==> config.mk <==
export PLATFORM = asap7
export DESIGN_NAME = adc_serial_rx
export DESIGN_NICKNAME = d
export VERILOG_FILES = /design/src/rtl/adc_pkg.sv /design/src/rtl/sclk_edge_detect.sv /design/src/rtl/adc_serial_rx.sv
export SDC_FILE = /design/constraint.sdc
export NUM_CORES = 1
export LEC_CHECK = 0
export ABC_AREA = 1
export BUFFER_PORTS_ARGS = -buffer_cell BUFx2_ASAP7_75t_R
export CAP_MARGIN = 30
export CORE_MARGIN = 1.5
export CORE_UTILIZATION = 45
export CORNER = BC
export DETAILED_ROUTE_END_ITERATION = 10
export PLACE_DENSITY = 0.65
export SLEW_MARGIN = 20
export SYNTH_ARGS = -nofsm -noshare
export SYNTH_HDL_FRONTEND = slang
export SYNTH_SLANG_ARGS = --single-unit
==> constraint.sdc <==
# times in ps, capacitances in fF
create_clock -name clk_clk -period 390 [get_ports clk_clk]
set_input_delay 78 -clock clk_clk [delete_from_list [all_inputs] [get_ports clk_clk]]
set_output_delay 78 -clock clk_clk [all_outputs]
set_load 2 [all_outputs]
==> src/rtl/adc_pkg.sv <==
// Shared constants and types for the ADC serial front end.
package adc_pkg;

  localparam int ADC_FRAME_BITS = 16;
  localparam int ADC_DATA_BITS  = 12;

  typedef enum logic [1:0] {
    IDLE,
    SHIFT,
    QUIET
  } adc_rx_state_t;

endpackage

==> src/rtl/sclk_edge_detect.sv <==
// Registers the in-domain SCLK and flags its rising and falling edges.
module sclk_edge_detect (
  input  logic clk,
  input  logic rst_n,
  input  logic sclk,
  output logic sclk_rise,
  output logic sclk_fall
);

  logic sclk_d;

  // NOTE: sequential state uses non-blocking assignments so every flop samples pre-edge values.
  always_ff @(posedge clk or negedge rst_n) begin
    if (!rst_n) begin
      sclk_d <= 1'b0;
    end else begin
      sclk_d <= sclk;
    end
  end

  assign sclk_rise = sclk & ~sclk_d;
  assign sclk_fall = ~sclk & sclk_d;

endmodule

==> src/rtl/adc_serial_rx.sv <==
// Frames ADC conversions with chip select, deserialises DOUT and offers
// each 12-bit sample on a valid/ready handshake.
module adc_serial_rx
  import adc_pkg::*;
#(
  parameter int FRAME_BITS  = ADC_FRAME_BITS,
  parameter int DATA_BITS   = ADC_DATA_BITS,
  parameter int QUIET_FALLS = 2
) (
  input  logic                 clk_clk,
  input  logic                 reset_n,
  input  logic                 SCLK,
  input  logic                 enable,
  input  logic                 ADC_DOUT,
  output logic                 ADC_CS_N,
  output logic [DATA_BITS-1:0] sample_data,
  output logic                 sample_valid,
  input  logic                 sample_ready,
  output logic                 frame_err,
  output logic                 overrun,
  output logic                 busy
);

  localparam int CNT_W  = $clog2(FRAME_BITS + 1);
  localparam int QCNT_W = (QUIET_FALLS > 1) ? $clog2(QUIET_FALLS) : 1;
  localparam logic [CNT_W-1:0]  LAST_BIT   = CNT_W'(FRAME_BITS - 1);
  localparam logic [QCNT_W-1:0] QUIET_LOAD = QCNT_W'(QUIET_FALLS - 1);

  logic sclk_rise, sclk_fall;

  sclk_edge_detect u_edge (
    .clk       (clk_clk),
    .rst_n     (reset_n),
    .sclk      (SCLK),
    .sclk_rise (sclk_rise),
    .sclk_fall (sclk_fall)
  );

  // DOUT is launched by the ADC's own clock tree, so it is treated as asynchronous.
  logic dout_meta, dout_s;

  always_ff @(posedge clk_clk or negedge reset_n) begin
    if (!reset_n) begin
      dout_meta <= 1'b0;
      dout_s    <= 1'b0;
    end else begin
      dout_meta <= ADC_DOUT;
      dout_s    <= dout_meta;
    end
  end

  adc_rx_state_t         state;
  logic [CNT_W-1:0]      bit_cnt;
  logic [QCNT_W-1:0]     qcnt;
  logic [FRAME_BITS-2:0] shreg;
  logic [FRAME_BITS-1:0] shreg_next;
  logic                  accept;

  assign shreg_next = {shreg, dout_s};
  assign accept     = sample_valid & sample_ready;

  always_ff @(posedge clk_clk or negedge reset_n) begin
    if (!reset_n) begin
      state        <= IDLE;
      ADC_CS_N     <= 1'b1;
      bit_cnt      <= '0;
      qcnt         <= '0;
      shreg        <= '0;
      sample_data  <= '0;
      sample_valid <= 1'b0;
      frame_err    <= 1'b0;
      overrun      <= 1'b0;
      busy         <= 1'b0;
    end else begin
      // NOTE: within one always_ff the last non-blocking write wins, so a frame
      // completing below overrides this handshake clear in the same cycle.
      if (accept) sample_valid <= 1'b0;

      unique case (state)
        IDLE: begin
          if (enable && sclk_fall) begin
            ADC_CS_N <= 1'b0;
            bit_cnt  <= '0;
            busy     <= 1'b1;
            state    <= SHIFT;
          end
        end

        SHIFT: begin
          if (sclk_rise) begin
            shreg   <= shreg_next[FRAME_BITS-2:0];
            bit_cnt <= bit_cnt + 1'b1;
            if (bit_cnt == LAST_BIT) begin
              sample_data  <= shreg_next[DATA_BITS-1:0];
              frame_err    <= |shreg_next[FRAME_BITS-1:DATA_BITS];
              sample_valid <= 1'b1;
              if (sample_valid && !sample_ready) overrun <= 1'b1;
              state <= QUIET;
            end
          end
        end

        QUIET: begin
          // The fall that restarts the next frame counts as the last quiet fall.
          if (!ADC_CS_N) begin
            if (sclk_fall) begin
              ADC_CS_N <= 1'b1;
              qcnt     <= QUIET_LOAD;
            end
          end else if (qcnt == '0) begin
            busy  <= 1'b0;
            state <= IDLE;
          end else if (sclk_fall) begin
            qcnt <= qcnt - 1'b1;
          end
        end

        default: begin
          state <= IDLE;
        end
      endcase
    end
  end

endmodule

==> impl_metrics.json, run 1 <==
{
  "synth_top_cell_by_area": "DFFASRHQNx1",
  "critPathKind": "flip-flop to flip-flop",
  "place.port_buffers": 22,
  "via_per_inst": 5.39,
  "dr_wl_m4_um": 21,
  "core_area_um2": 68.2,
  "async_flop_share": 1.00,
  "rows": 30,
  "syn-mean-instance-area_um2": 0.148,
  "overflow": 0,
  "gp_congestion": 0.514,
  "antenna_left": 0,
  "synth.area.top_cells": "DFFASRHQNx1 51%, NOR2x2 8.6%, NOR2x1 8.2%",
  "finalCritPeriodShare": 0.570,
  "ctsResizeCount": 0,
  "yosys_warnings": 1,
  "cts.sinks": 43,
  "hpwl_um": 326,
  "rsz0062_at_grt": "no",
  "swShare": 0.402,
  "power_frac_comb": 0.432,
  "num_antenna_cells": 0,
  "netlist-cell-type-count": 23,
  "postCtsSetupBuffers": 0,
  "timing.rr.start": "state[0]$_DFFE_PN0P_",
  "m3_length_um": 237,
  "ys_ff_latch": 43,
  "synth_area_um2": 32.2,
  "clkLatencyLatePin_ps": 40,
  "max_stage_delay_ps": 64,
  "wl_m2_um": 186,
  "cts_root_buf": "BUFx2",
  "whs_endpoint": "dout_s$_DFF_PN0_",
  "cts_hold_buf": 0,
  "pre_cts_ws_ps": 154,
  "numCtsBuffers": 5,
  "cp_max_fo": 15,
  "io_pins": 23,
  "cpMostUsedCell": "NOR2x2",
  "power_frac_clock": 0.119,
  "drc": 0,
  "cp_cell_sequence": "NOR2x2 > NAND2x2 > INVx2 > NAND2x2 > NOR2x2 > NOR2x2",
  "synthCells": 217,
  "vias": 1843,
  "timing.max_cap.violations": 0,
  "power_density_mw_per_mm2": 17000,
  "grt_usage": 0.0465,
  "finalMaxSlewViolations": 0,
  "leakagePower_uw": 0.0180,
  "grt_pass1_wl_um": 820,
  "drt_first_iter_violations": 43,
  "yosys.area.top_type_share": 0.507,
  "setup-tns-final_ps": 0,
  "worst_pin_slew_ps": 152,
  "status": "finished clean",
  "setup_viol": 0,
  "hold_viol": 0,
  "seq_area_um2": 16.3,
  "final_period_minus_worst_setup_slack_ps": 222,
  "drive_gt1_frac": 0.270,
  "cp_num_buf_inv": 1,
  "reg2reg_to": "sample_data[7]$_DFFE_PN0P_",
  "die_w_um": 11.5,
  "irDropWorstVdd_mv": 3.13,
  "cp_top_family": "simple AND/OR/NAND/NOR gates",
  "drt_wl_total_um": 464,
  "synth.most_common_cell": "DFFASRHQNx1",
  "rrSetupSlack_ps": 168,
  "worst_slack_ps": 168,
  "power_frac_seq": 0.449,
  "power.switching_uw": 255,
  "grt_pass1_vias": 1816,
  "r2r_cells": 6,
  "cts_tree": "done",
  "path_clk_slew_ps": 28,
  "intPower_uw": 379,
  "area_growth_pct": 15.7,
  "dieArea_um2": 131,
  "die-height_um": 11.5,
  "yosys-top-cells-count": "43 x DFFASRHQNx1, 42 x INVx1, 30 x NOR2x1, 19 x NOR2x2, 18 x AO21x1",
  "cp.arrival_ps": 250,
  "h-tree-depth": 2,
  "critical_path_required_ps": 417,
  "nets": 288,
  "synthFlopType": "DFFASRHQNx1",
  "grt_max_degree": 44,
  "worstSetupEndpointType": "flip-flop",
  "hp-class": "flip-flop to flip-flop",
  "floorplan.initialDensity": 0.471,
  "max_freq_mhz": 4500,
  "multi_input_area_um2": 13.1,
  "cp-start-kind": "flip-flop",
  "hp-start": "dout_meta$_DFF_PN0_",
  "clock_skew_ps": 3.66,
  "synth-seq-area-share": 0.507,
  "n_fill_cell": 413,
  "slowest_stage": "DFFASRHQNx1",
  "dr.pass1.iters": 2,
  "routedWlPerCell_um": 1.36,
  "maxSlewHeadroom": 0.525,
  "clockBufferDepth": 2,
  "hold-path-cell-count": 1
}
==> final cells by class <==
class	count	area share
clock buffer	6	0.0118
clock inverter	1	0.00196
inverter	45	0.0544
multi-input combinational	121	0.351
sequential	43	0.438
tap	60	0.0470
tie	43	0.0505
timing repair buffer	23	0.0454
==> flip-flops by register name, summed over array words and instances (netlist names), 2 cells and up <==
signal / count
bit_cnt: 5
sample_data: 12
shreg: 15
state: 2
==> metrics by stage <==
| step | hold slack, ps | instance area, µm² | total power, µW | instances | utilization |
|---|---|---|---|---|---|
| 2_1_floorplan | 30.8 | 34.0 | 521 | 259 | - |
| 3_3_place_gp | 31.4 | 36.7 | 565 | 335 | 0.538 |
| 3_5_place_dp | 31.8 | 36.7 | 567 | 335 | 0.538 |
| 4_1_cts | 32.0 | 37.2 | 639 | 342 | 0.546 |
| 5_1_grt | 30.0 | 37.2 | 660 | 342 | 0.546 |
| 6_report | 32.0 | 37.2 | 633 | 342 | 0.546 |
==> layer usage <==
metal | part of all wire | up-vias | track usage
M7 | 0 | - | 0
M6 | 0 | 0 | 0
M5 | 0.039 | 0 | 0.0170
M4 | 0.045 | 19 | 0.0164
M3 | 0.51 | 58 | 0.0926
M2 | 0.40 | 1027 | 0.101
M1 | - | 739 | -
==> power by group through the flow <==
stage / clock [µW] / sequential, µW / combinational (µW)
final: 75.2 / 285 / 274
after global routing: 81.7 / 289 / 289
after CTS: 76.6 / 285 / 277
after detailed placement: 0 / 290 / 276
after global placement: 0 / 290 / 275
after floorplan: 0 / 284 / 236
==> how the worst max path moves through the flow <==
stage / from / to / slack (ps) / cells past startpoint
after floorplan: SCLK / sample_data[10]$_DFFE_PN0P_ / 204 / 7
after detailed placement: SCLK / sample_data[7]$_DFFE_PN0P_ / 154 / 7
after global placement: SCLK / sample_data[0]$_DFFE_PN0P_ / 155 / 6
after CTS: state[0]$_DFFE_PN0P_ / sample_data[6]$_DFFE_PN0P_ / 168 / 6
after global routing: state[0]$_DFFE_PN0P_ / sample_data[6]$_DFFE_PN0P_ / 162 / 6
final: state[0]$_DFFE_PN0P_ / sample_data[7]$_DFFE_PN0P_ / 168 / 6
==> layout by cell type (no fill, tap or decap) <==
| cell type | count |
|---|---|
| INVx3 | 2 |
| XOR2x2 | 1 |
| INVx2 | 2 |
| AOI21x1 | 4 |
| AO21x1 | 18 |
| AND2x2 | 4 |
| OAI21x1 | 9 |
| TIEHIx1 | 43 |
| NAND2x1 | 8 |
| NAND3x1 | 6 |
| NAND2x2 | 3 |
| OR2x2 | 1 |
| DFFASRHQNx1 | 43 |
| BUFx3 | 1 |
| AND3x1 | 1 |
| NOR2x1 | 30 |
| OR4x1 | 1 |
| NOR3x1 | 1 |
| NOR2x2 | 19 |
| INVx1 | 42 |
| OA21x2 | 15 |
| BUFx2 | 28 |
==> cells by family after synthesis <==
family                 share of synthesized area
AND/OR/NAND/NOR                            0.257
buffers and inverters                     0.0857
AO/OA/AOI/OAI                              0.144
flip-flops                                 0.507
XOR/XNOR                                 0.00499
other                                    0.00136
==> worst register-to-register path, delay by kind of cell, from the launching register on <==
kind,cells,stage delay [ps]
simple gates,5,133
flops,1,64
buf+inv,1,13
Note: power is estimated with default switching activity, not from simulation.
==> run 2: changes to the inputs <==
clock period = 210 ps   (was 390 ps; I/O delays follow)
==> impl_metrics.json, run 2 (synthesis gave the netlist of run 1 again) <==
{
  "cts.sinks": 43,
  "worst_pin_slew_ps": 80.6,
  "worstSetupEndpointType": "flip-flop",
  "floorplan.initialDensity": 0.471,
  "gp_congestion": 0.528,
  "h-tree-depth": 2,
  "top_register": "shreg",
  "m3_length_um": 257,
  "critical_path_required_ps": 238,
  "grt_pass1_vias": 1777,
  "use_m3": 0.0951,
  "power_frac_clock": 0.124,
  "irDropWorstVdd_mv": 5.36,
  "largest_reg_flops": 15,
  "overflow": 0,
  "critPathKind": "flip-flop to flip-flop",
  "clock_skew_ps": 4.01,
  "dr.pass1.iters": 4,
  "antenna_left": 0,
  "area_growth_pct": 18.8,
  "setup_viol": 0,
  "drive_gt1_frac": 0.287,
  "finalMaxSlewViolations": 0,
  "hpwl_um": 356,
  "r2r_cells": 8,
  "power.switching_uw": 488,
  "timing.max_cap.violations": 0,
  "cp_max_fo": 15,
  "power_density_mw_per_mm2": 31500,
  "num_antenna_cells": 0,
  "hp-class": "input pin to asynchronous set/reset pin",
  "reg.largest.list": "shreg (15), sample_data (12), bit_cnt (5)",
  "drt_first_iter_violations": 86,
  "max_freq_mhz": 5020,
  "dieArea_um2": 131,
  "power_frac_seq": 0.434,
  "clkLatencyLatePin_ps": 42,
  "die_w_um": 11.5,
  "cp.arrival_ps": 228,
  "hold_viol": 0,
  "leakagePower_uw": 0.0194,
  "maxSlewHeadroom": 0.748,
  "ctsResizeCount": 0,
  "drt_wl_total_um": 491,
  "cts_tree": "done",
  "via_per_inst": 5.38,
  "finalCritPeriodShare": 0.949,
  "grt_max_degree": 44,
  "final_period_minus_worst_setup_slack_ps": 199,
  "place.port_buffers": 22,
  "drc": 0,
  "rows": 30,
  "path_clk_slew_ps": 31,
  "grt-busiest-layer": "M2",
  "intPower_uw": 718,
  "numCtsBuffers": 5,
  "n_fill_cell": 379,
  "swShare": 0.405,
  "rrSetupSlack_ps": 11,
  "pre_cts_ws_ps": 17.9,
  "die-height_um": 11.5,
  "vias": 1876,
  "grt_use_m2": 0.108,
  "worst_slack_ps": 10.6,
  "nets": 294,
  "status": "finished clean",
  "core_area_um2": 68.2,
  "rsz0062_at_grt": "no",
  "cts_root_buf": "BUFx2",
  "grt_pass1_wl_um": 837,
  "cp-start-kind": "flip-flop",
  "gr-usage-m4": 0.0176,
  "setup-tns-final_ps": 0,
  "wl_m2_um": 191,
  "io_pins": 23,
  "routedWlPerCell_um": 1.41,
  "layout_common_cells": "43 x DFFASRHQNx1, 43 x TIEHIx1, 42 x INVx1",
  "power_frac_comb": 0.442,
  "grt_usage": 0.0482,
  "dr_wl_m4_um": 27,
  "clockBufferDepth": 2
}
[run 2: cell count changes in the layout (fill, tap and decap cells not counted), sizes merged]
cell  delta
BUF      +5
INV      +2
[run 2: layer usage]
layer	share of wire	vias to the layer above
M3	0.52	61
M1	-	752
M5	0.029	0
M2	0.39	1041
M6	0	0
M7	0	-
M4	0.055	22
[run 2: path summary, 6_finish.rpt]
check | start | endpoint
max | state[1]$_DFFE_PN0P_ | sample_data[6]$_DFFE_PN0P_
max in group asynchronous | reset_n | shreg[8]$_DFFE_PN0P_
min in group clk_clk | ADC_DOUT | dout_meta$_DFF_PN0_
min | reset_n | bit_cnt[2]$_DFFE_PN0P_
min reg2reg | dout_meta$_DFF_PN0_ | dout_s$_DFF_PN0_
max reg2reg | state[1]$_DFFE_PN0P_ | sample_data[6]$_DFFE_PN0P_
[run 2: repair_timing]
item,in CTS,in global routing
hold buffers,2,0
endpoints found under the setup margin,0,0
setup buffers,0,0
endpoints found under the hold margin,2,0
[run 2: power by group through the flow]
| stage | registers [µW] | logic, µW | clock network (µW) |
|---|---|---|---|
| 3_5_place_dp | 534 | 537 | 0 |
| 6_report | 523 | 532 | 150 |
| 2_1_floorplan | 528 | 439 | 0 |
| 4_1_cts | 524 | 539 | 152 |
| 5_1_grt | 530 | 561 | 163 |
| 3_3_place_gp | 532 | 534 | 0 |
[run 2: final cells by class]
type | instances | area [µm²] | share of cell area
Sequential cell | 43 | 16.3 | 0.427
Multi-Input combinational cell | 121 | 13.1 | 0.342
Timing Repair Buffer | 29 | 2.60 | 0.0679
Inverter | 45 | 2.03 | 0.0530
Tie cell | 43 | 1.88 | 0.0492
Tap cell | 60 | 1.75 | 0.0458
Clock buffer | 5 | 0.365 | 0.00954
Clock inverter | 3 | 0.233 | 0.00610
[run 2: stage by stage]
stage                     cells  hold slack [ps]  instance area (µm²)  utilization  power (µW)
after floorplan             259             16.2                 34.0            -         967
after global placement      339             31.1                 37.5        0.549        1070
after detailed placement    339             31.1                 37.5        0.549        1070
after CTS                   349             1.72                 38.2        0.560        1220
after global routing        349           0.0309                 38.2        0.560        1250
final                       349             1.74                 38.2        0.560        1210
[run 2: critical path, stage by stage, from the launching register on]
cell	delay (ps)
DFFASRHQNx1	56
INVx3	13
NOR2x2	16
NAND2x2	27
INVx2	13
NAND2x2	11
BUFx6f	23
NOR2x2	13
NOR2x2	7
==> run 3: changes to the inputs <==
CORE_UTILIZATION = 35   (was 45)
PLACE_DENSITY = not set   (was 0.65)
==> impl_metrics.json, run 3 (synthesis gave the netlist of run 1 again) <==
{
  "status": "finished clean",
  "grt_pass1_wl_um": 835,
  "rows": 35,
  "vias": 1884,
  "routedWlPerCell_um": 1.39,
  "grt_usage": 0.0394,
  "drc": 0,
  "swShare": 0.394,
  "drive_gt1_frac": 0.295,
  "critPathKind": "flip-flop to flip-flop",
  "reg.largest.list": "shreg (15), sample_data (12), bit_cnt (5)",
  "numCtsBuffers": 5,
  "rrSetupSlack_ps": 23,
  "worstSetupEndpointType": "flip-flop",
  "power_frac_comb": 0.438,
  "cts_hold_buf": 2,
  "nets": 298,
  "grt_max_degree": 33,
  "cp-start-kind": "flip-flop",
  "dieArea_um2": 158,
  "critical_path_required_ps": 237,
  "numPlacedInstances": 353,
  "fin_area_um2": 38.9,
  "total_power_uw": 1240,
  "via_per_inst": 5.20,
  "final_period_minus_worst_setup_slack_ps": 187,
  "clkLatencyLatePin_ps": 40,
  "clockBufferDepth": 2,
  "hpwl_um": 368,
  "finalCritPeriodShare": 0.890,
  "power.switching_uw": 487,
  "largest_reg_flops": 15,
  "hold-path-cell-count": 2,
  "finalMaxSlewViolations": 0,
  "cp.arrival_ps": 214,
  "irDropWorstVdd_mv": 5.95,
  "power_frac_clock": 0.139,
  "drt_first_iter_violations": 32,
  "max_freq_mhz": 5350,
  "multi_input_area_um2": 13.1,
  "floorplan.initialDensity": 0.356,
  "intPower_uw": 748,
  "power_density_mw_per_mm2": 31800,
  "antenna_left": 0,
  "cp_max_fo": 32,
  "cts_root_buf": "BUFx2",
  "gp_congestion": 0.536,
  "area_growth_pct": 20.9,
  "hp-class": "input pin to flip-flop",
  "finish.utilization": 0.431,
  "power_frac_seq": 0.424,
  "hold_viol": 0,
  "leakagePower_uw": 0.0199,
  "h-tree-depth": 2,
  "cts.sinks": 43,
  "overflow": 0,
  "io_pins": 23,
  "rsz0062_at_grt": "no",
  "n_fill_cell": 477,
  "clock_skew_ps": 3.92,
  "place.port_buffers": 22,
  "placedInstanceArea_um2": 38.1,
  "num_antenna_cells": 0,
  "instances_no_fill": 362,
  "ctsResizeCount": 0,
  "setup-tns-final_ps": 0,
  "worst_pin_slew_ps": 104,
  "cts_tree": "done",
  "r2r_cells": 7,
  "layout_common_cells": "43 x DFFASRHQNx1, 43 x TIEHIx1, 42 x INVx1",
  "dr.pass1.iters": 2,
  "timing.max_cap.violations": 0,
  "grt_pass1_vias": 1812,
  "drt_wl_total_um": 503,
  "core_area_um2": 90.3,
  "path_clk_slew_ps": 29,
  "top_register": "shreg",
  "maxSlewHeadroom": 0.675,
  "postCtsSetupBuffers": 0,
  "die_w_um": 12.6,
  "setup_viol": 0,
  "seq_area_um2": 16.3,
  "die-height_um": 12.6
}
-- run 3: final timing paths --
kind | endpoint | from
min | dout_meta$_DFF_PN0_ | ADC_DOUT
min reg2reg | dout_s$_DFF_PN0_ | dout_meta$_DFF_PN0_
min in group asynchronous | qcnt$_DFFE_PN0P_ | reset_n
max in group asynchronous | shreg[10]$_DFFE_PN0P_ | reset_n
max reg2reg | bit_cnt[3]$_DFFE_PN0P_ | state[1]$_DFFE_PN0P_
max | bit_cnt[3]$_DFFE_PN0P_ | state[1]$_DFFE_PN0P_
-- run 3: per-stage QoR --
step	worst slack, ps	hold slack [ps]
final	23.1	9.07
after global routing	16.9	5.77
after CTS	24.9	7.92
after detailed placement	29.2	31.9
after global placement	30.0	31.7
after floorplan	33.3	16.2
-- run 3: worst max-delay path, cell delays in order, from the launching register on --
cell	delay, ps
DFFASRHQNx1	55
INVx3	11
NOR2x2	17
NAND2x2	11
BUFx6f	24
NAND2x1	23
INVx2	15
OAI21x1	12
-- run 3: cell type report --
| type | instances | share of cell area |
|---|---|---|
| sequential | 43 | 0.419 |
| multi-input combinational | 121 | 0.336 |
| timing repair buffer | 33 | 0.0742 |
| tap | 70 | 0.0525 |
| inverter | 45 | 0.0521 |
| tie | 43 | 0.0484 |
| clock buffer | 6 | 0.0154 |
| clock inverter | 1 | 0.00262 |
-- run 3: per-layer routing --
metal	vias up	wire length, µm	track usage
M1	759	-	-
M2	1063	225	0.0890
M3	46	243	0.0779
M4	16	24	0.0160
M5	0	9	0.00960
M6	0	0	0
M7	-	0	0
-- run 3: power by group through the flow --
| stage | clock, µW | combinational, µW | sequential (µW) |
|---|---|---|---|
| 2_1_floorplan | 0 | 439 | 528 |
| 3_3_place_gp | 0 | 540 | 534 |
| 3_5_place_dp | 0 | 543 | 534 |
| 4_1_cts | 176 | 545 | 525 |
| 5_1_grt | 184 | 566 | 532 |
| 6_report | 171 | 541 | 523 |
